## src/rtl/addr8u_swap_check_seq.sv

```systemverilog
// Operand-issue / result-capture stage around one combinational 8-bit unsigned adder.
// Each operand pair is applied to the adder and then, when CHECK_EN is set, applied
// again with A and B swapped. A fault-free adder is commutative, so the two 9-bit sums
// must match. A mismatch is reported with the result and counted in a saturating counter.
module addr8u_swap_check_seq #(
    parameter int unsigned SETTLE   = 1,
    parameter bit          CHECK_EN = 1'b1
) (
    input  logic       clk,
    input  logic       rst,
    input  logic       in_valid,
    output logic       in_ready,
    input  logic [7:0] in_a,
    input  logic [7:0] in_b,
    output logic [7:0] add_a,
    output logic [7:0] add_b,
    input  logic [8:0] add_sum,
    output logic       out_valid,
    input  logic       out_ready,
    output logic [8:0] out_sum,
    output logic       out_fault,
    output logic [7:0] fault_cnt,
    input  logic       clr_cnt
);

    // The settle counter counts 0 .. SETTLE-1 inside each pass.
    localparam int unsigned     CntW    = (SETTLE > 1) ? $clog2(SETTLE) : 1;
    localparam logic [CntW-1:0] CntLast = CntW'(SETTLE - 1);

    typedef enum logic [1:0] {
        StIdle,
        StPass1,
        StPass2,
        StResp
    } state_e;

    state_e          state_q, state_d;
    logic [7:0]      add_a_q, add_a_d;
    logic [7:0]      add_b_q, add_b_d;
    logic [CntW-1:0] cnt_q, cnt_d;
    logic            out_valid_q, out_valid_d;
    logic [8:0]      out_sum_q, out_sum_d;
    logic            out_fault_q, out_fault_d;
    logic [7:0]      fault_cnt_q, fault_cnt_d;

    logic settle_done;
    logic out_hs;

    assign settle_done = (cnt_q == CntLast);
    assign out_hs      = out_valid_q && out_ready;

    // Next-state for the issue/capture FSM and its registered outputs.
    // out_sum_q doubles as the first-pass sum s1: it is loaded at the end of PASS1 and
    // held through PASS2, where it is compared against the swapped-pass sum s2.
    always_comb begin
        state_d     = state_q;
        add_a_d     = add_a_q;
        add_b_d     = add_b_q;
        cnt_d       = cnt_q;
        out_valid_d = out_valid_q;
        out_sum_d   = out_sum_q;
        out_fault_d = out_fault_q;

        unique case (state_q)
            StIdle: begin
                if (in_valid) begin
                    add_a_d = in_a;
                    add_b_d = in_b;
                    cnt_d   = '0;
                    state_d = StPass1;
                end
            end

            StPass1: begin
                if (settle_done) begin
                    out_sum_d = add_sum;
                    cnt_d     = '0;
                    if (CHECK_EN) begin
                        // Re-issue the same pair with the operands exchanged.
                        add_a_d = add_b_q;
                        add_b_d = add_a_q;
                        state_d = StPass2;
                    end else begin
                        out_fault_d = 1'b0;
                        out_valid_d = 1'b1;
                        state_d     = StResp;
                    end
                end else begin
                    cnt_d = cnt_q + 1'b1;
                end
            end

            StPass2: begin
                if (settle_done) begin
                    // Full 9-bit compare so a faulty carry is also caught.
                    out_fault_d = (out_sum_q != add_sum);
                    out_valid_d = 1'b1;
                    cnt_d       = '0;
                    state_d     = StResp;
                end else begin
                    cnt_d = cnt_q + 1'b1;
                end
            end

            StResp: begin
                if (out_ready) begin
                    out_valid_d = 1'b0;
                    add_a_d     = '0;
                    add_b_d     = '0;
                    state_d     = StIdle;
                end
            end

            default: begin
                state_d = StIdle;
            end
        endcase
    end

    // Saturating fault counter; a clear takes priority over a same-edge increment.
    always_comb begin
        fault_cnt_d = fault_cnt_q;
        if (clr_cnt) begin
            fault_cnt_d = '0;
        end else if (out_hs && out_fault_q && (fault_cnt_q != 8'hFF)) begin
            fault_cnt_d = fault_cnt_q + 8'd1;
        end
    end

    // State and output registers with synchronous active-high reset.
    always_ff @(posedge clk) begin
        if (rst) begin
            state_q     <= StIdle;
            add_a_q     <= '0;
            add_b_q     <= '0;
            cnt_q       <= '0;
            out_valid_q <= 1'b0;
            out_sum_q   <= '0;
            out_fault_q <= 1'b0;
            fault_cnt_q <= '0;
        end else begin
            state_q     <= state_d;
            add_a_q     <= add_a_d;
            add_b_q     <= add_b_d;
            cnt_q       <= cnt_d;
            out_valid_q <= out_valid_d;
            out_sum_q   <= out_sum_d;
            out_fault_q <= out_fault_d;
            fault_cnt_q <= fault_cnt_d;
        end
    end

    assign in_ready  = (state_q == StIdle) && !rst;
    assign add_a     = add_a_q;
    assign add_b     = add_b_q;
    assign out_valid = out_valid_q;
    assign out_sum   = out_sum_q;
    assign out_fault = out_fault_q;
    assign fault_cnt = fault_cnt_q;

endmodule
```

## config.mk

```make
export PLATFORM = ihp-sg13g2
export DESIGN_NAME = addr8u_swap_check_seq
export DESIGN_NICKNAME = d
export VERILOG_FILES = /design/src/rtl/addr8u_swap_check_seq.sv
export SDC_FILE = /design/constraint.sdc
export NUM_CORES = 1
export LEC_CHECK = 0
export ABC_AREA = 1
export BUFFER_PORTS_ARGS = -buffer_cell sg13g2_buf_2
export CORE_MARGIN = 20
export CORE_UTILIZATION = 55
export DETAILED_ROUTE_END_ITERATION = 8
export PLACE_DENSITY = 0.87
export SYNTH_ARGS = -nofsm -noshare
export SYNTH_HDL_FRONTEND = slang
export SYNTH_SLANG_ARGS = --single-unit
```

## constraint.sdc

```tcl
create_clock -name clk -period 1.63 [get_ports clk]
set_input_delay 0 -clock clk [delete_from_list [all_inputs] [get_ports clk]]
set_output_delay 0 -clock clk [all_outputs]
set_load 0.005 [all_outputs]
```

==> results by group, run 1 <==
Status
  • Status: finished, final reports clean

Placed design
  • Buffers added on ports: 65
  • Final Wtd Congestion: 0.5129
  • Dpl hpwl: 5.881 mm
  • Placed cells: 308
  • Post-DP Area: 4179 µm²

Worst setup path
  • CP Buf/Inv Count: 4
  • Crit-path max cell delay: 0.20 ns
  • Worst EP arrival: 1.43 ns
  • Most frequent CP cell: buf_1
  • CP max FO: 8
  • Sequence of cells on the critical path: inv_1 > buf_1 > nor2_2 > buf_1 > buf_1 > a22oi_1 > a21oi_1
  • Crit. End Element: flop
  • CP required: 1.73 ns
  • Crit Path Class: reg2reg
  • Largest delay share family, worst path: buffers and inverters
  • CP Launch Type: flop
  • CP max-delay cell: dfrbpq_1

Route
  • DR vias: 1775
  • Antenna viol nets, final: 0
  • 1st-iter DRT viols: 136
  • DR WL/cell: 23.19 µm
  • Router iterations before antenna repair: 4
  • Post-DR vias/cell: 5.346
  • DRC viols: 0
  • Detailed-route wire length: 7.699 mm

Die
  • Num rows: 19
  • Well-Tap Cells: 0
  • Die W: 117.6 µm
  • Core area: 5550 µm²
  • Initial Util: 59.66%
  • Ports: 66
  • Die Span Y: 117.6 µm
  • Die area: 13830 µm²

Finish
  • Multi-input logic area: 1268 µm²
  • Fin area: 4521 µm²
  • Area delta synth->final: 36.55%
  • Register area: 1813 µm²
  • Share of layout cells above drive strength 1: 23.80%
  • Fin nets: 361
  • Finished Layout Cells: 332
  • Antenna diode count: 0
  • Fillers: 224

Global route
  • Largest net degree at the start of global routing: 9
  • Antenna violations before repair: 0
  • Total GRT Usage: 7.942%
  • First-pass GRT wire length: 12.01 mm
  • Vias in the first global route: 1820
  • Total grt overflow: 0

Synthesis
  • Mapped Cells: 203
  • Mux cell area share after synthesis: 0%
  • Yosys reg bits: 37
  • Syn Area/Cell: 16.31 µm²
  • Synthesized-area fraction occupied by and/or/nand/nor cells: 10.25%
  • Post-synthesis cell type count: 24
  • Xor/xnor cell area share of the yosys netlist: 5.261%
  • Largest family of logic cells by synthesized area: compound AO/OA/AOI/OAI gates
  • Top_reg_cell synth: dfrbpq_1
  • Yosys warns: 1
  • Top cells by count, synth: 37 x a21oi_1, 37 x dfrbpq_1, 27 x o21ai_1, 24 x inv_1, 16 x a22oi_1
  • Compound-Gate Fraction of Synth Area: 22.78%
  • Yosys top cell area share: 54.75%
  • Synthesized area: 3311 µm²
  • Area leader, netlist: dfrbpq_1
  • Sequential element share of the synthesized area: 54.75%
  • Top cells by area, synth: dfrbpq_1 55%, a21oi_1 10%, o21ai_1 7.4%

Clocking
  • CTS Sinks: 37
  • Post-cts sizing count: 0
  • H-Tree Level Count: 3
  • Clock Path Buffers: 2
  • Inserted Clock Buffers: 9
  • Root Buffer: buf_4
  • Reg clk slew, reported paths: 0.04 ns
  • CTS tree: done
  • Clock Latency Late Sink: 0.22 ns

Timing
  • Max-fanout violation count: 0
  • Clk_skew: 0.003874 ns
  • Period minus WS final: 1.334 ns
  • Post-Route Setup TNS: 0 ns
  • Slew Viols, Final: 0
  • Max_slew headroom: 89.02%
  • Final setup fails: 0
  • Hold Violations, Final: 0
  • Fraction of the cycle the final worst path needs: 81.81%
  • Hold Slack: 0.006800 ns
  • Actual slew at the worst max-slew pin: 0.2753 ns
  • Fmax: 749.9 MHz
  • RSZ-0062 raised after global routing: no

Pwr
  • Leak pwr: 95.74 nW
  • Internal power: 0.001713 W
  • Power share of the clock group: 19.3%
  • Sw Pwr: 0.0004362 W
  • Sw Ratio: 20.30%
  • Logic gate share of total power: 14.9%
  • Sequential Power Share: 65.7%
  • Max VDD drop: 4.838 mV
  • PD cells: 475.4 nW/µm²

Worst hold path
  • Worst Hold Class: in2reg

Flow run
  • Max_cap viols: 0
## sequential cells by signal (all words and copies together), names as in the netlist
name       count
out_fault      1
out_valid      1
add_a          8
add_b          8
state_q        2
fault_cnt      8
out_sum        9
## cell usage in the layout, fill, tap and decap left out, types with 9 or more instances in the layout
master	netlist	layout
a21oi_1	37	37
a22oi_1	16	16
buf_1	6	14
nand3_1	10	10
buf_4	1	9
inv_1	24	27
tiehi	1	37
dfrbpq_1	37	37
o21ai_1	27	27
dlygate4sd3_1	0	12
buf_2	3	65
nand2_1	10	10
## through the flow
stage	total power [W]	util, %	setup slack [ns]
3_5_place_dp	0.001725	75.29	0.3457
3_3_place_gp	0.001710	75.29	0.4032
6_report	0.002149	81.46	0.2965
5_1_grt	0.002235	81.46	0.1930
2_1_floorplan	0.001573	-	0.7071
4_1_cts	0.002154	81.17	0.3128
## final cells by class
cell class	count	area share [%]
sequential	37	40.09
multi-input combinational	130	28.05
timing repair buffer	91	19.62
tie	37	5.939
inverter	25	3.050
clock buffer	9	2.889
clock inverter	3	0.3612
## power by group through the flow
stage	sequential [W]	combinational, W	clock (W)
6_report	0.00141	0.000321	0.000415
5_1_grt	0.00142	0.000357	0.000458
4_1_cts	0.00141	0.000317	0.000424
3_5_place_dp	0.00143	0.000299	0
3_3_place_gp	0.00142	0.000288	0
2_1_floorplan	0.00141	0.000158	0
## layer usage
| metal | GRT usage [%] | part of all wire [%] | vias to the layer above | wire, µm |
|---|---|---|---|---|
| Metal5 | 0 | 0 | - | 0 |
| Metal1 | - | - | 950 | - |
| Metal4 | 0 | 2.1 | 0 | 161 |
| Metal2 | 23.39 | 60 | 787 | 4655 |
| Metal3 | 10.13 | 37 | 38 | 2882 |
## final timing paths
| path | start | endpoint | slack (ns) | cells past startpoint |
|---|---|---|---|---|
| hold reg to reg | fault_cnt[7] | fault_cnt[7] | 0.32 | 2 |
| setup / recovery | state_q[0] | add_a[6] | 0.30 | 7 |
| setup reg to reg | state_q[0] | add_a[6] | 0.30 | 7 |
| hold / removal | in_b[1] | add_b[1] | 0.007 | 3 |
## logic make-up (layout without fill, tap and decap cells)
| group | after synthesis | in the layout |
|---|---|---|
| xor+xnor | 12 | 12 |
| other cells | 1 | 37 |
| flops | 37 | 37 |
| compound gates | 80 | 80 |
| buf+inv | 35 | 128 |
| simple gates | 38 | 38 |
## worst register-to-register path, stage delays in order, from the launching register on
cell      delay (ns)
dfrbpq_1        0.20
inv_1           0.13
buf_1           0.17
nor2_2          0.15
buf_1           0.18
buf_1           0.19
a22oi_1         0.11
a21oi_1         0.09
## repair_timing
item / 4_1_cts / 5_1_grt
hold buffers: 11 / 1
endpoints found under the hold margin: 13 / 1
setup buffers: 0 / 0
(Power assumes the default switching activity.)
==> run 2, diff against run 1 <==
ABC_AREA = 0   (was 1)
CORE_UTILIZATION = 52   (was 55)
PLACE_DENSITY = 0.81   (was 0.87)
clock period = 1.4 ns   (was 1.63 ns; I/O delays follow)
==> results by group, run 2 <==
Die
  • Initial Util: 54.11%
  • Die W: 122.3 µm
  • Die Span Y: 122.3 µm
  • Die area: 14970 µm²
  • Ports: 66
  • Num rows: 21
  • Well-Tap Cells: 0
  • Core area: 6516 µm²

Worst setup path
  • Largest delay share family, worst path: buffers and inverters
  • CP max FO: 8
  • CP max-delay cell: dlygate4sd3_1
  • Sequence of cells on the critical path: inv_2 > nand2_2 > buf_1 > nand2_1 > a21oi_1 > dlygate4sd3_1
  • CP Launch Type: flop
  • Worst EP arrival: 1.42 ns
  • CP required: 1.50 ns
  • Crit Path Class: reg2reg
  • Crit-path max cell delay: 0.38 ns
  • Crit. End Element: flop
  • CP Buf/Inv Count: 3

Pwr
  • Internal power: 0.001910 W
  • PD cells: 505.6 nW/µm²
  • Sw Ratio: 19.04%
  • Sw Pwr: 0.0004493 W
  • Power share of the clock group: 20.7%
  • Logic gate share of total power: 12.9%
  • Max VDD drop: 5.192 mV
  • Sequential Power Share: 66.3%
  • Leak pwr: 141.3 nW

Synthesis
  • Post-synthesis cell type count: 29
  • Yosys top cell area share: 51.42%
  • Top cells by area, synth: dfrbpq_1 51%, a21oi_1 5.7%, nand2_1 5.4%
  • Yosys warns: 1
  • Mapped Cells: 211
  • Yosys reg bits: 37
  • Most numerous cell in the Yosys netlist: dfrbpq_1
  • Sequential element share of the synthesized area: 51.42%
  • Area leader, netlist: dfrbpq_1
  • Synthesized area: 3525 µm²
  • Syn Area/Cell: 16.71 µm²
  • Top cells by count, synth: 37 x dfrbpq_1, 26 x nand2_1, 22 x a21oi_1, 19 x nor3_1, 17 x nor2_1
  • Top_reg_cell synth: dfrbpq_1

Finish
  • Fin nets: 368
  • Commonest non-fill, non-tap cells in the layout: 66 x buf_2, 37 x dfrbpq_1, 37 x tiehi
  • Antenna diode count: 0
  • Fillers: 313
  • Most common library cell in the layout ignoring fill and taps: buf_2
  • Max reg flops: 9
  • Area delta synth->final: 32.37%
  • Share of layout cells above drive strength 1: 24.19%

Clocking
  • CTS Sinks: 37
  • H-Tree Level Count: 3
  • Reg clk slew, reported paths: 0.04 ns
  • Inserted Clock Buffers: 9
  • CTS tree: done
  • Clock Latency Late Sink: 0.22 ns
  • Root Buffer: buf_4
  • Clock Path Buffers: 2

Timing
  • Hold Slack: 0.02872 ns
  • Max_slew headroom: 92.99%
  • Hold Violations, Final: 0
  • Final setup fails: 0
  • Fmax: 761.8 MHz
  • Clk_skew: 0.002960 ns
  • Fraction of the cycle the final worst path needs: 93.76%
  • Slew Viols, Final: 0
  • Actual slew at the worst max-slew pin: 0.1759 ns
  • Period minus WS final: 1.313 ns
  • Post-Route Setup TNS: 0 ns
  • Max-fanout violation count: 0
  • RSZ-0062 raised after global routing: no

Route
  • 1st-iter DRT viols: 117
  • Post-DR vias/cell: 5.437
  • Detailed-route wire length: 7.573 mm
  • DRC viols: 0
  • Router iterations before antenna repair: 4
  • DR vias: 1843
  • Antenna viol nets, final: 0
  • DR WL/cell: 22.34 µm

Placed design
  • Buffers added on ports: 65
  • Final Wtd Congestion: 0.5210
  • Dpl hpwl: 5.860 mm

Worst hold path
  • Worst Hold Class: in2reg

Status
  • Status: finished, final reports clean

Global route
  • Vias in the first global route: 1855
  • Largest net degree at the start of global routing: 9
  • First-pass GRT wire length: 11.82 mm
  • Antenna violations before repair: 0
  • Total GRT Usage: 7.246%
  • Total grt overflow: 0

Flow run
  • Max_cap viols: 0
## run 2: cell count changes in the layout (fill, tap and decap cells not counted), moves of 15 or more
cell,before,now
a22oi_1,16,0
o21ai_1,27,7
nor3_1,3,19
nand2_1,10,26
a21oi_1,37,22
inv_1,27,6
## run 2: worst reg2reg max path: stages (launching register included)
cell and delay [ns]:
dfrbpq_1 0.28, inv_2 0.13, nand2_2 0.10, buf_1 0.14, nand2_1 0.09, a21oi_1 0.10, dlygate4sd3_1 0.38
## run 2: cell type report
| type | instances | area [µm²] | area share (%) |
|---|---|---|---|
| Inverter | 5 | 30.84 | 0.6610 |
| Sequential cell | 37 | 1813 | 38.84 |
| Multi-Input combinational cell | 155 | 1522 | 32.62 |
| Clock buffer | 9 | 130.6 | 2.799 |
| Clock inverter | 3 | 16.33 | 0.3499 |
| Timing Repair Buffer | 93 | 885.4 | 18.97 |
| Tie cell | 37 | 268.5 | 5.754 |
## run 2: logic make-up (layout without fill, tap and decap cells)
kind of cell    count (synthesis)  count (layout)  synth area share, %
compound gates                 43              43                13.12
simple gates                  103             103                26.35
buf+inv                        18             110                5.198
xor+xnor                        9               9                3.706
flops                          37              37                51.42
other cells                     1              37               0.2059
## run 2: worst paths after layout
check | depth (start not counted) | end | slack [ns] | startpoint
setup / recovery | 6 | out_sum[3] | 0.09 | state_q[1]
hold / removal | 3 | add_b[6] | 0.03 | in_b[6]
setup reg to reg | 6 | out_sum[3] | 0.09 | state_q[1]
hold reg to reg | 2 | add_b[0] | 0.31 | add_b[0]
## run 2: through the flow
step | util, % | total power (W) | setup slack, ns | instances | area (µm²)
CTS | 71.48 | 0.002370 | 0.07681 | 338 | 4658
detailed placement | 66.72 | 0.001867 | 0.3307 | 316 | 4347
floorplan | - | 0.001749 | 0.5666 | 247 | 3787
global placement | 66.72 | 0.001858 | 0.3855 | 316 | 4347
global route | 71.62 | 0.002460 | 0.003412 | 339 | 4667
finish | 71.62 | 0.002359 | 0.08734 | 339 | 4667
## run 2: per-layer routing
metal,global-route usage (%),vias up,wire length [µm]
Metal1,-,992,-
Metal2,19.67,821,4371
Metal3,10.46,30,3079
Metal4,0,0,123
Metal5,0,-,0
## run 2: timing repair
action | 4_1_cts | 5_1_grt
gates resized for setup | 0 | 1
hold endpoints to repair | 9 | 0
endpoints found under the setup margin | 0 | 1
hold buffers | 10 | 0
setup buffers | 0 | 1
## run 2: power by group through the flow
stage,Clock [W],Combinational (W),Sequential (W)
2_1_floorplan,0,0.000176,0.00157
3_3_place_gp,0,0.000278,0.00158
3_5_place_dp,0,0.000284,0.00158
4_1_cts,0.000502,0.000302,0.00157
5_1_grt,0.000544,0.000344,0.00157
6_report,0.000489,0.000305,0.00156
==> run 3, diff against run 2 <==
CORE_MARGIN = not set   (was 20)
RECOVER_POWER = 100   (was not set)
==> results by group, run 3 (synthesis gave the netlist of run 2 again) <==
Status
  • Status: finished, final reports clean

Worst hold path
  • Worst Hold Path EP: add_a[2]
  • Worst hold path depth: 3
  • Worst hold start: in_a[2]
  • Worst Hold Class: in2reg

Timing
  • RSZ-0062 raised after global routing: no
  • Final setup fails: 0
  • Max-fanout violation count: 0
  • Actual slew at the worst max-slew pin: 0.2108 ns
  • Clk_skew: 0.006303 ns
  • Post-Route Setup TNS: 0 ns
  • Hold Slack: 0.02585 ns
  • Slew Viols, Final: 0
  • Fmax: 932.4 MHz
  • Fraction of the cycle the final worst path needs: 76.60%
  • Hold Violations, Final: 0
  • Max_slew headroom: 91.59%
  • Period minus WS final: 1.072 ns

Die
  • Core area: 6516 µm²
  • Num rows: 21
  • Die area: 13770 µm²
  • Die W: 117.3 µm
  • Ports: 66
  • Initial Util: 54.11%
  • Well-Tap Cells: 0
  • Die Span Y: 117.3 µm

Route
  • Antenna viol nets, final: 0
  • DR WL/cell: 22.31 µm
  • Detailed-route wire length: 7.518 mm
  • DRC viols: 0
  • Router iterations before antenna repair: 4
  • 1st-iter DRT viols: 135
  • DR vias: 1819
  • Post-DR vias/cell: 5.398

Worst setup path
  • Crit. End Element: flop
  • CP max-delay cell: dfrbpq_1
  • Crit-path max cell delay: 0.24 ns
  • Most frequent CP cell: buf_1
  • Largest delay share family, worst path: buffers and inverters
  • CP Launch Type: flop
  • Sequence of cells on the critical path: buf_1 > a21o_1 > buf_1 > nor2_1 > nor3_1
  • R2r startpoint: state_q[0]
  • CP required: 1.49 ns
  • CP max FO: 8
  • Flop-to-flop setup slack: 0.33 ns
  • CP Buf/Inv Count: 2
  • Crit Path Class: reg2reg
  • Worst EP arrival: 1.16 ns
  • Worst R2R Path Depth: 5
  • RR Endpoint: add_b[6]

Placed design
  • Final Wtd Congestion: 0.5017
  • Dpl hpwl: 5.695 mm
  • Post-DP Area: 4338 µm²
  • Buffers added on ports: 65

Pwr
  • Leak pwr: 136.9 nW
  • Max VDD drop: 4.652 mV
  • PD cells: 511.9 nW/µm²

Global route
  • Total GRT Usage: 7.646%
  • Largest net degree at the start of global routing: 9
  • Total grt overflow: 0
  • Antenna violations before repair: 0
  • Vias in the first global route: 1814
  • First-pass GRT wire length: 11.52 mm

Clocking
  • Reg clk slew, reported paths: 0.04 ns
  • Clock Path Buffers: 2
  • H-Tree Level Count: 3
  • Inserted Clock Buffers: 9
  • Root Buffer: buf_4
  • CTS tree: done
  • CTS Sinks: 37
  • Clock Latency Late Sink: 0.22 ns

Flow run
  • Max_cap viols: 0

Finish
  • Fin area: 4576 µm²
  • Commonest non-fill, non-tap cells in the layout: 52 x buf_1, 37 x dfrbpq_1, 37 x tiehi
  • Max reg flops: 9
  • Most common library cell in the layout ignoring fill and taps: buf_1
  • Share of layout cells above drive strength 1: 12.46%
  • Area delta synth->final: 29.80%
  • Antenna diode count: 0
  • Fin nets: 366
run 3: cell count changes in the layout (fill, tap and decap cells not counted):
cell / previous run / this run
nor2_2: 2 / 1
inv_2: 2 / 1
nand2_1: 26 / 27
buf_2: 66 / 29
inv_1: 6 / 7
buf_1: 17 / 52
nor2_1: 17 / 18
nand2_2: 1 / 0
run 3: where the power goes:
part	internal [W]	switching, W
registers	0.00152	0.0000431
clock network	0.000242	0.000245
logic	0.000128	0.000161
total	0.00189	0.000449
run 3: worst register-to-register path: cells and delay by family, from the launching register on:
| family | cells | stage delay, ns |
|---|---|---|
| buf+inv | 2 | 0.35 |
| flops | 1 | 0.24 |
| compound gates | 1 | 0.19 |
| simple gates | 2 | 0.16 |
run 3: per-layer routing:
metal	wire [µm]	global-route usage (%)
Metal2	4435	22.15
Metal4	179	0
Metal3	2903	10.04
Metal5	0	0
run 3: final cells by class:
type                    instances  area (µm²)
flip-flops and latches         37        1813
fillers                       345        1940
clock inverters                 3       16.33
repair buffers                 91       803.8
inverters                       5       29.03
clock buffers                   9       130.6
multi-input cells             155        1515
tie cells                      37       268.5
run 3: how the worst max path moves through the flow:
stage	start	endpoint	slack, ns	depth (start not counted)
5_1_grt	state_q[0]	add_b[0]	0.24	5
6_report	state_q[0]	add_b[6]	0.33	5
3_3_place_gp	state_q[0]	add_a[0]	0.39	5
2_1_floorplan	state_q[1]	add_a[0]	0.57	6
3_5_place_dp	state_q[0]	add_b[6]	0.35	5
4_1_cts	state_q[0]	add_b[6]	0.34	5
run 3: timing repair:
action	4_1_cts	5_1_grt
gates resized for setup	0	0
endpoints found under the hold margin	9	0
setup buffers	0	0
hold buffers	10	0
run 3: metrics by stage:
| stage | worst slack, ns | utilization, % | power, W | instances |
|---|---|---|---|---|
| floorplan | 0.5666 | - | 0.001749 | 247 |
| finish | 0.3275 | 70.23 | 0.002342 | 337 |
| CTS | 0.3360 | 71.35 | 0.002364 | 337 |
| detailed placement | 0.3497 | 66.58 | 0.001865 | 315 |
| global placement | 0.3928 | 66.58 | 0.001856 | 315 |
| global route | 0.2366 | 70.23 | 0.002441 | 337 |
